$ cat config.mk
export PLATFORM = ihp-sg13g2
export DESIGN_NAME = cb_config_loader
export DESIGN_NICKNAME = d
export VERILOG_FILES = /design/src/rtl/cb_config_loader.sv
export SDC_FILE = /design/constraint.sdc
export NUM_CORES = 1
export LEC_CHECK = 0
export BUFFER_PORTS_ARGS = -buffer_cell sg13g2_buf_2
export CORE_MARGIN = 20
export CORE_UTILIZATION = 35
export DETAILED_ROUTE_END_ITERATION = 10
export HOLD_SLACK_MARGIN = 0.05
export PLACE_DENSITY = 0.52
export SLEW_MARGIN = 20
export SYNTH_ARGS = -nofsm -noshare
export SYNTH_HDL_FRONTEND = slang
export SYNTH_SLANG_ARGS = --single-unit
$ cat constraint.sdc
create_clock -name clk -period 2.5 [get_ports clk]
set_clock_uncertainty 0.15 [all_clocks]
set_input_delay 0.5 -clock clk [delete_from_list [all_inputs] [get_ports clk]]
set_output_delay 0.5 -clock clk [all_outputs]
set_load 0.01 [all_outputs]
$ cat src/rtl/cb_config_loader.sv
// Serial configuration loader: assembles bit-serial words into connection-block
// config words, checks every routing field for a legal encoding, and commits
// all words to cbconfig at once only when the whole load is legal.
module cb_config_loader #(
  parameter int unsigned CB_WIDTH = 35,
  parameter int unsigned NUM_CB   = 4
) (
  input  logic                         clk,
  input  logic                         reset,
  input  logic                         start,
  input  logic                         bit_in,
  input  logic                         bit_valid,
  output logic                         bit_ready,
  output logic [NUM_CB*CB_WIDTH-1:0]   cbconfig,
  output logic                         load_strobe,
  output logic                         busy,
  output logic                         done,
  output logic                         error,
  output logic [$clog2(NUM_CB)-1:0]    err_word,
  output logic [2:0]                   err_field
);

  localparam int unsigned FIELD_W    = 7;
  localparam int unsigned NUM_FIELDS = 5;
  localparam int unsigned WW         = $clog2(NUM_CB);
  localparam int unsigned BW         = $clog2(CB_WIDTH);

  typedef enum logic [2:0] {
    S_IDLE,
    S_SHIFT,
    S_CHECK,
    S_DONE,
    S_ERROR
  } state_t;

  state_t                      state;
  logic [CB_WIDTH-1:0]         sr;
  logic [BW-1:0]               bit_cnt;
  logic [WW-1:0]               word_cnt;
  logic [CB_WIDTH-1:0]         staging [NUM_CB];
  logic [NUM_FIELDS-1:0]       field_ok;
  logic [2:0]                  first_bad;
  logic [NUM_CB*CB_WIDTH-1:0]  commit_bus;

  // A field is off, or selects exactly one track and enables at least one BLE
  function automatic logic field_legal(input logic [FIELD_W-1:0] f);
    logic [4:0] sel;
    sel = f[5:1];
    return (f == 7'd0) ||
           ((sel != 5'd0) && ((sel & (sel - 5'd1)) == 5'd0) && (f[6] | f[0]));
  endfunction

  // Per-field legality of the assembled word; lowest illegal field wins
  always_comb begin
    field_ok  = '0;
    first_bad = '0;
    for (int f = NUM_FIELDS - 1; f >= 0; f--) begin
      field_ok[f] = field_legal(sr[f*FIELD_W +: FIELD_W]);
      if (!field_ok[f]) first_bad = 3'(f);
    end
  end

  // Commit image: staged words plus the final word still sitting in sr
  always_comb begin
    commit_bus = '0;
    for (int unsigned k = 0; k < NUM_CB; k++) begin
      commit_bus[k*CB_WIDTH +: CB_WIDTH] = (k == NUM_CB - 1) ? sr : staging[k];
    end
  end

  // Load FSM with registered outputs
  always_ff @(posedge clk) begin
    if (reset) begin
      state       <= S_IDLE;
      sr          <= '0;
      bit_cnt     <= '0;
      word_cnt    <= '0;
      cbconfig    <= '0;
      bit_ready   <= 1'b0;
      load_strobe <= 1'b0;
      busy        <= 1'b0;
      done        <= 1'b0;
      error       <= 1'b0;
      err_word    <= '0;
      err_field   <= '0;
      for (int unsigned k = 0; k < NUM_CB; k++) staging[k] <= '0;
    end else begin
      load_strobe <= 1'b0;
      case (state)
        S_IDLE, S_DONE, S_ERROR: begin
          if (start) begin
            state     <= S_SHIFT;
            bit_cnt   <= '0;
            word_cnt  <= '0;
            error     <= 1'b0;
            done      <= 1'b0;
            err_word  <= '0;
            err_field <= '0;
            bit_ready <= 1'b1;
            busy      <= 1'b1;
          end
        end
        S_SHIFT: begin
          if (bit_valid && bit_ready) begin
            sr <= {sr[CB_WIDTH-2:0], bit_in};
            if (bit_cnt == BW'(CB_WIDTH - 1)) begin
              bit_cnt   <= '0;
              bit_ready <= 1'b0;
              state     <= S_CHECK;
            end else begin
              bit_cnt <= bit_cnt + BW'(1);
            end
          end
        end
        S_CHECK: begin
          if (&field_ok) begin
            staging[word_cnt] <= sr;
            word_cnt          <= word_cnt + WW'(1);
            if (word_cnt == WW'(NUM_CB - 1)) begin
              cbconfig    <= commit_bus;
              load_strobe <= 1'b1;
              done        <= 1'b1;
              busy        <= 1'b0;
              state       <= S_DONE;
            end else begin
              bit_ready <= 1'b1;
              state     <= S_SHIFT;
            end
          end else begin
            error     <= 1'b1;
            busy      <= 1'b0;
            err_word  <= word_cnt;
            err_field <= first_bad;
            state     <= S_ERROR;
          end
        end
        default: state <= S_IDLE;
      endcase
    end
  end

endmodule
==> results of run 1 <==
-- power breakdown --
part	switching [W]	internal [W]
logic	0.000279	0.000102
registers	0.0000183	0.00657
clock network	0.00142	0.00261
total	0.00171	0.00928
-- worst register-to-register path, stage delays in order (launching register included) --
cell,delay (ps)
dfrbpq_1,250
nor2_1,190
mux2_1,200
or4_1,220
a22oi_1,200
buf_1,210
nand4_1,240
buf_2,180
buf_1,170
nand2_1,80
a21oi_1,70
-- layout make-up --
type                    count  area, µm²  share of cell area
repair buffers            341       2805             0.09269
clock buffers              50       2050             0.06775
flip-flops and latches    301      14750              0.4873
tie cells                 301       2185             0.07219
inverters                   8      43.55            0.001439
multi-input cells        1019       8433              0.2787
-- per-layer routing --
layer / vias up / wire length [µm] / GRT usage / part of all wire
Metal1: 5849 / - / - / -
Metal2: 4830 / 25560 / 0.1608 / 0.50
Metal3: 92 / 24530 / 0.1236 / 0.48
Metal4: 0 / 552 / 0.00009052 / 0.011
Metal5: - / 0 / 0 / 0
-- registers in the layout (all words and copies together) (netlist names) --
name         cells
err_field        3
load_strobe      1
word_cnt         2
error            1
bit_ready        1
err_word         2
bit_cnt          6
busy             1
state            3
staging        105
done             1
cbconfig       140
sr              35
-- cell usage after synthesis, types with 9 or more instances --
master	number
nor2_1	20
buf_2	35
nand2b_1	21
nor4_1	13
nand3_1	9
buf_4	35
buf_16	10
dfrbpq_1	301
buf_1	64
nand2_1	576
a21oi_1	296
o21ai_1	9
-- kinds of logic (layout without fill, tap and decap cells) --
family	after synthesis	in the layout	synth area share
muxes	6	6	0.004339
xor gates and xnor gates	11	11	0.006364
AOI/OAI and AO/OA	316	316	0.1160
and+or+nand+nor	686	686	0.2094
DFF	301	301	0.5877
buffers and inverters	157	399	0.07593
other	1	301	0.0002893
-- metrics by stage --
step	cells	area [µm²]	hold WS, ps	worst slack [ps]
final	2020	30260	138.5	221.8
after global routing	2020	30260	154.7	21.61
after CTS	2016	30220	142.8	110.0
after detailed placement	1966	28170	135.1	137.0
after global placement	1965	28160	131.7	186.4
after floorplan	1778	27270	123.1	727.5
-- worst paths after layout --
check                                  to
max          staging[2][22]$_SDFFCE_PN0P_
min             cbconfig[18]$_SDFFE_PP0P_
max reg2reg  staging[2][22]$_SDFFCE_PN0P_
min reg2reg     cbconfig[18]$_SDFFE_PP0P_
-- timing repair --
action / in CTS / in global routing
endpoints found under the setup margin: 0 / 97
resized for setup: 0 / 1
setup buffers: 0 / 4
==> impl_results.md, run 1 <==
- Critical Path RT: 2540 ps
- Remaining antenna violation count: 0
- Commonest non-fill, non-tap cell in the layout: nand2_1
- I/O Buffers: 154
- CP Launch Type: register
- Number of hold buffers added after cts: 0
- CTS sink cnt: 301
- Yosys warning count: 2
- Most used cell, CP: buf_1
- Power Dens Cells: 363.4 nW/µm²
- Crit Reg-Reg Startpoint: sr[13]$_SDFFE_PP0P_
- WL per Instance: 25.07 µm
- H-tree Lvls: 3
- FF-to-FF path depth: 10
- Setup TNS: 0 ps
- Hold Crit Start: cbconfig[18]$_SDFFE_PP0P_
- Skew-Pair Late Insertion Delay: 330 ps
- Final core utilization: 0.4278
- Levels on crit path: 10
- GR Util All Layers: 0.07029
- Synth area leader: dfrbpq_1
- Fill count: 4,398
- Hold Path Class: register to register
- Largest cells by area after synthesis: dfrbpq_1 59%, nand2_1 17%, a21oi_1 11%
- Initial Util: 0.3547
- I/O pin cnt: 155
- Reg clk slew, reported paths: 30 ps
- Crit path launch: sr[13]$_SDFFE_PP0P_
- Status: finished clean
- Synth top area share: 0.5877
- Total CTS buffers: 47
- Relative slew slack: 0.8489
- Final nets: 2,024
- Worst slew pin tran: 379.0 ps
- CTS max path bufs: 3
- Hold Path Depth: 2
- Fin crit share: 0.9113
- Vias: 10,771
- GRT overflow: 0
- Post-Syn Area: 25,090 µm²
- Cells after Synth: 1,478
- Final min period: 2278 ps
- Yosys reg bits: 301
- CP Capture Type: register
- Final HPWL DP: 39,420 µm
- Initial antenna violation count: 0
- Drt drc: 0
- Synth Flop Type: dfrbpq_1
- Buf+Inv Stages, Crit Path: 3
- Max-fanout violation count: 0
- Core Region: 70,740 µm²
- Die X: 307.7 µm
- Rows: 70
- Area grow syn2layout: 20.62%
- Vias in the first global route: 11,532
- Design Power: 0.01100 W
- DRT iter0 DRCs: 326
- Arr. time, crit path: 2320 ps
- Critical path cell sequence: nor2_1 -> mux2_1 -> or4_1 -> a22oi_1 -> buf_1 -> nand4_1 -> buf_2 -> buf_1 -> nand2_1 -> a21oi_1
- Die Ht: 307.7 µm
- Die area: 94,700 µm²
- TritonCTS clock tree: done
- Largest net degree at the start of global routing: 9
- Leakage Power: 2640 nW
- Post-Route WL: 50,640 µm
- Tap Cells: 0
- CP Class: register to register
- Final hold violations: 0
- Commonest cells after routing, fill and taps aside: 576 x nand2_1, 301 x dfrbpq_1, 301 x tiehi
- Drt pass-1 iters: 4
- Max Freq: 438.9 MHz
- Largest stage delay, worst path: 250 ps
- Diode count: 0
- Setup violations, final: 0
- Reg-to-reg slack, setup: 220 ps
- VDD IR-drop max: 0.006439 V
- Number of max-cap violations: 0
- CP max FO: 8
- First-pass GRT wire length: 78,210 µm
- Crit-path leading delay family: simple AND/OR/NAND/NOR gates
- Slowest cell on the critical path: dfrbpq_1
- Mapped Avg Cell Area: 16.98 µm²
- Share of cells above drive strength 1: 0.1089
- GP Congestion: 0.4941
- Root Driver: buf_8
- RSZ-0062 raised after global routing: false
- Post-synthesis cell type count: 32
- Final Max Tran Viols: 0
- Seq/Total Area, Yosys: 0.5877
- Via density per instance: 5.332
Note: power is estimated with default switching activity, not from simulation.
==> run 2: changes to the inputs <==
Settings changed: GPL_TIMING_DRIVEN set to 0, REMOVE_ABC_BUFFERS set to 1.
==> run 2 against run 1 <==
Sequential cell count unchanged. Final cell count unchanged. Wire length grew 12%. Design area is 0.23% higher. Largest cell class unchanged.
==> impl_results.md, run 2 (synthesis gave the netlist of run 1 again) <==
- Post-Route WL: 56,790 µm (+12%)
- Relative slew slack: 0.8253 (-0.02358)
- Hold Path Depth: 2 (unchanged)
- Max-fanout violation count: 0 (unchanged)
- Via density per instance: 5.380 (+0.89%)
- Setup slack after layout: 144.4 ps (-77.37 ps)
- Final hold violations: 0 (unchanged)
- CP max FO: 8 (unchanged)
- I/O Buffers: 154 (unchanged)
- Wire length on Metal3: 25,820 µm (+5.3%)
- Drt drc: 0 (unchanged)
- DRT iter0 DRCs: 412 (+26%)
- Tap Cells: 0 (unchanged)
- Die X: 307.7 µm (unchanged)
- CP Class: register to register
- Top flop regs: cbconfig: 140 flops, staging: 105 flops, sr: 35 flops
- Die Ht: 307.7 µm (unchanged)
- Core Region: 70,740 µm² (unchanged)
- Post-route cell area: 30,330 µm² (+0.23%)
- Metal4 routed WL: 732 µm (+33%)
- Final min period: 2356 ps (+77.37 ps)
- H-tree Lvls: 3 (unchanged)
- Number of hold buffers added after cts: 0 (unchanged)
- Buf+Inv Stages, Crit Path: 5 (+2)
- Share of cells above drive strength 1: 0.1213 (+0.01238)
- Dpl cells: 1,953 (-0.66%)
- Reg clk slew, reported paths: 30 ps (about the same)
- GR Util All Layers: 0.07843 (+0.008142)
- WL per Instance: 28.11 µm (+12%)
- Most used cell, CP: buf_2
- Slowest cell on the critical path: dfrbpq_1
- Commonest non-fill, non-tap cell in the layout: nand2_1
- Final nets: 2,024 (unchanged)
- I/O pin cnt: 155 (unchanged)
- Max Freq: 424.5 MHz (-3.3%)
- Top reg by flops: cbconfig
- Fill count: 4,393 (-0.11%)
- Placement Cell Area: 28,040 µm² (-0.48%)
- Critical Path RT: 2540 ps (about the same)
- Remaining antenna violation count: 0 (unchanged)
- Largest stage delay, worst path: 270 ps (+20 ps)
- CTS sink cnt: 301 (unchanged)
- Die area: 94,700 µm² (unchanged)
- First-pass GRT wire length: 84,660 µm (+8.2%)
- DP Worst Slack: -323.9 ps (-461.0 ps)
- Power Dens Cells: 365.7 nW/µm² (+0.64%)
- TritonCTS clock tree: done
- Critical path cell sequence: nor2_2 -> mux2_1 -> or4_1 -> a22oi_1 -> buf_2 -> and4_2 -> buf_2 -> buf_1 -> buf_4 -> buf_2 -> nand2_1 -> a21oi_1
- Final HPWL DP: 42,870 µm (+8.8%)
- Vias in the first global route: 11,380 (-1.3%)
- Max FFs per register: 140 (unchanged)
- GRT overflow: 0 (unchanged)
- Final Max Tran Viols: 0 (unchanged)
- Finished Layout Cells: 2,020 (unchanged)
- Commonest cells after routing, fill and taps aside: 576 x nand2_1, 301 x dfrbpq_1, 301 x tiehi
- Skew-Pair Late Insertion Delay: 330 ps (about the same)
- Hold Path Class: register to register
- Total CTS buffers: 47 (unchanged)
- Initial Util: 0.3547 (unchanged)
- Setup violations, final: 0 (unchanged)
- Vias: 10,867 (+0.89%)
- Fin crit share: 0.9422 (+0.03095)
- Largest net degree at the start of global routing: 9 (unchanged)
- Levels on crit path: 12 (+2)
- CTS max path bufs: 3 (unchanged)
- Diode count: 0 (unchanged)
- Arr. time, crit path: 2400 ps (+80 ps)
- Initial antenna violation count: 0 (unchanged)
- Status: finished clean
- CP Capture Type: register
- FF-to-FF path depth: 12 (+2)
- Leakage Power: 2640 nW (about the same)
- Metal2 wire length: 30,240 µm (+18%)
- VDD IR-drop max: 0.03344 V (+420%)
- Root Driver: buf_8
- Drt pass-1 iters: 4 (unchanged)
- Number of max-cap violations: 0 (unchanged)
- GP Congestion: 0.4954 (+0.26%)
- Rows: 70 (unchanged)
- Worst slew pin tran: 438.1 ps (+59.13 ps)
- CP Launch Type: register
- Area grow syn2layout: 20.89%
- Crit-path leading delay family: buffers and inverters
-- run 2: worst paths after layout --
path / slack, ps / to / from
worst min register to register: 140 / cbconfig[31]$_SDFFE_PP0P_ / cbconfig[31]$_SDFFE_PP0P_
worst min-delay path: 140 / cbconfig[31]$_SDFFE_PP0P_ / cbconfig[31]$_SDFFE_PP0P_
worst max-delay path: 140 / cbconfig[39]$_SDFFE_PP0P_ / sr[21]$_SDFFE_PP0P_
worst max register to register: 140 / cbconfig[39]$_SDFFE_PP0P_ / sr[21]$_SDFFE_PP0P_
-- run 2: where the power goes --
part | switching (W) | internal [W] | total [W]
Clock | 0.00145 | 0.00261 | 0.00407
Combinational | 0.000332 | 0.000106 | 0.000438
Sequential | 0.0000193 | 0.00657 | 0.00659
Total | 0.00181 | 0.00928 | 0.0111
-- run 2: through the flow --
| step | utilization | total power, W | hold WS (ps) | TNS (ps) |
|---|---|---|---|---|
| floorplan | - | 0.006841 | 116.5 | -355010 |
| global placement | 0.3789 | 0.007004 | 131.9 | -1177260 |
| detailed placement | 0.3963 | 0.007069 | 134.7 | -18780 |
| CTS | 0.4275 | 0.01116 | 141.6 | -30.16 |
| global route | 0.4288 | 0.01139 | 147.4 | -19.79 |
| finish | 0.4288 | 0.01109 | 138.1 | 0 |
-- run 2: layer usage --
metal / global-route usage / vias up / share of wire
Metal1: - / 5836 / -
Metal2: 0.1920 / 4920 / 0.53
Metal3: 0.1276 / 111 / 0.45
Metal4: 0.0005431 / 0 / 0.013
Metal5: 0 / - / 0
-- run 2: repair_timing --
| action | in CTS | in global routing |
|---|---|---|
| resized for setup | 15 | 18 |
| setup endpoints to repair | 168 | 169 |
| setup buffers | 17 | 4 |
| pin swaps | 7 | 3 |
-- run 2: area by class of cell --
| cell class | instances | area (µm²) | area share |
|---|---|---|---|
| repair buffers | 341 | 2847 | 0.09386 |
| tie cells | 301 | 2185 | 0.07202 |
| flip-flops and latches | 301 | 14750 | 0.4862 |
| multi-input cells | 1019 | 8461 | 0.2789 |
| clock buffers | 50 | 2050 | 0.06760 |
| inverters | 8 | 43.55 | 0.001436 |
-- run 2: worst min-delay path, delay by kind of cell (launching register included) --
| kind | cells | cell delay, ps |
|---|---|---|
| compound gates | 1 | 50 |
| simple gates | 1 | 30 |
| flops | 1 | 170 |
==> run 3: changes to the inputs <==
Clock period 2.5 ns to 2.4 ns, I/O delays scaled along.
==> run 3 against run 2 <==
Setup slack gained 3.0 ps. Utilization up 0.085 points. Largest cell class unchanged. Critical path type unchanged. Die area did not move. Combinational power increased by 4.6%. Highest routed layer unchanged. Clock power is 4% higher.
==> impl_results.md, run 3 (synthesis gave the netlist of run 1 again) <==
- Max FFs per register: 140 (unchanged)
- GP Congestion: 0.4954 (unchanged)
- I/O Buffers: 154 (unchanged)
- VDD IR-drop max: 0.03488 V (+4.3%)
- Leakage Power: 2637 nW (about the same)
- Final hold violations: 0 (unchanged)
- CP Capture Type: register
- H-tree Lvls: 3 (unchanged)
- Commonest cells after routing, fill and taps aside: 576 x nand2_1, 301 x tiehi, 298 x dfrbpq_1
- Switching part of the total: 0.1628 (about the same)
- CTS max path bufs: 3 (unchanged)
- GRT overflow: 0 (unchanged)
- Commonest non-fill, non-tap cell in the layout: nand2_1
- CP Class: register to register
- Clock share of power: 0.367 (about the same)
- Vias in the first global route: 11,377 (-0.026%)
- Arr. time, crit path: 2290 ps (-110 ps)
- Relative slew slack: 0.8231 (-0.002154)
- Fin crit share: 0.9386 (-0.003669)
- CP max FO: 8 (unchanged)
- Rows: 70 (unchanged)
- Drt pass-1 iters: 4 (unchanged)
- Placement Cell Area: 28,040 µm² (unchanged)
- Final nets: 2,023 (-0.049%)
- Vias: 10,899 (+0.29%)
- Root Driver: buf_8
- Skew-Pair Late Insertion Delay: 330 ps (about the same)
- Comb pwr share: 0.040 (about the same)
- Setup violations, final: 0 (unchanged)
- Diode count: 0 (unchanged)
- DRT iter0 DRCs: 417 (+1.2%)
- Pint: 0.009672 W (+4.2%)
- Largest net degree at the start of global routing: 9 (unchanged)
- I/O pin cnt: 155 (unchanged)
- Worst slew pin tran: 443.5 ps (+5.401 ps)
- Initial antenna violation count: 0 (unchanged)
- Final Max Tran Viols: 0 (unchanged)
- Reg power frac: 0.594 (about the same)
- Remaining antenna violation count: 0 (unchanged)
- First-pass GRT wire length: 84,650 µm (about the same)
- Total CTS buffers: 47 (unchanged)
- Status: finished clean
- Post-route cell area: 30,390 µm² (+0.20%)
- Power Dens Cells: 380.2 nW/µm² (+4.0%)
- Critical Path RT: 2440 ps (-100 ps)
- CP Launch Type: register
- Hold_ws: 138.0 ps (-0.09900 ps)
- Fill count: 4,394 (+0.023%)
- GR Util All Layers: 0.07844 (about the same)
- Initial Util: 0.3547 (unchanged)
- Top reg by flops: cbconfig
- Top flop regs: cbconfig: 140 flops, staging: 105 flops, sr: 35 flops
- Setup TNS: 0 ps (unchanged)
- TritonCTS clock tree: done
- Final min period: 2253 ps (-103.0 ps)
- Final HPWL DP: 42,870 µm (unchanged)
- Die area: 94,700 µm² (unchanged)
- Tap Cells: 0 (unchanged)
- Post-Route WL: 56,880 µm (+0.16%)
- NetSw: 0.001881 W (+4.2%)
- WL per Instance: 28.17 µm (+0.21%)
- Number of max-cap violations: 0 (unchanged)
- Max-fanout violation count: 0 (unchanged)
- Max Freq: 443.9 MHz (+4.6%)
- Drt drc: 0 (unchanged)
- Via density per instance: 5.398 (+0.34%)
- Number of hold buffers added after cts: 0 (unchanged)
- Reg clk slew, reported paths: 30 ps (about the same)
- Core Region: 70,740 µm² (unchanged)
- Die X: 307.7 µm (unchanged)
- Design Power: 0.01156 W (+4.2%)
- Share of cells above drive strength 1: 0.1342 (+0.01294)
- Area grow syn2layout: 21.13%
- CTS sink cnt: 301 (unchanged)
- Hold Path Class: register to register
- Die Ht: 307.7 µm (unchanged)
-- run 3: changes by cell type in the layout (fill, tap and decap cells not counted) --
cell      delta
dfrbpq_1     -3
nor3_1       -1
nor3_2       +1
buf_4        +2
buf_2       +19
buf_1       -22
dfrbpq_2     +3
a21oi_1      -1
a21oi_2      +1
-- run 3: metrics by stage --
step,setup WS (ps),util,instances
after CTS,20.34,0.4277,2016
after floorplan,-2742,-,1629
after global routing,-5.781,0.4296,2019
final,147.4,0.4296,2019
after global placement,-6712,0.3789,1783
after detailed placement,-423.9,0.3963,1953
-- run 3: routing by layer --
metal	vias up	part of all wire	track usage	wire (µm)
Metal1	5824	-	-	-
Metal2	4954	0.53	0.1920	30370
Metal3	121	0.45	0.1276	25780
Metal4	0	0.013	0.0005431	723
Metal5	-	0	0	0
-- run 3: final timing paths --
kind | start | end | slack [ps] | cells after the start
worst max register to register | sr[32]$_SDFFE_PP0P_ | cbconfig[39]$_SDFFE_PP0P_ | 150 | 12
worst max-delay path | sr[32]$_SDFFE_PP0P_ | cbconfig[39]$_SDFFE_PP0P_ | 150 | 12
worst min-delay path | cbconfig[31]$_SDFFE_PP0P_ | cbconfig[31]$_SDFFE_PP0P_ | 140 | 2
worst min register to register | cbconfig[31]$_SDFFE_PP0P_ | cbconfig[31]$_SDFFE_PP0P_ | 140 | 2
-- run 3: cell type report --
| type | count | area (µm²) | share of cell area |
|---|---|---|---|
| sequential | 301 | 14750 | 0.4854 |
| multi-input combinational | 1019 | 8473 | 0.2788 |
| timing repair buffer | 340 | 2889 | 0.09504 |
| tie | 301 | 2185 | 0.07188 |
| clock buffer | 50 | 2050 | 0.06746 |
| inverter | 8 | 43.55 | 0.001433 |
-- run 3: worst max-delay path: stages, from the launching register on --
cell and delay (ps):
dfrbpq_1 180, buf_1 150, or2_1 150, nor4_1 150
a221oi_1 70, buf_2 130, a221oi_1 220, and4_2 290
buf_2 140, buf_2 150, buf_2 170, nand2_1 80
a21oi_1 90
-- run 3: repair_timing --
action                     in CTS  in global routing
cloned                          0                  0
gates resized for setup        25                 37
pin swaps                       7                  4
setup buffers                  17                  3
setup endpoints to repair     224                179
-- run 3: power by group through the flow --
stage | Sequential (W) | Clock (W) | Combinational [W]
global route | 0.00686 | 0.00449 | 0.000517
detailed placement | 0.00692 | 0 | 0.000444
global placement | 0.00692 | 0 | 0.000372
floorplan | 0.00692 | 0 | 0.000205
CTS | 0.00686 | 0.00431 | 0.000456
finish | 0.00686 | 0.00424 | 0.000458
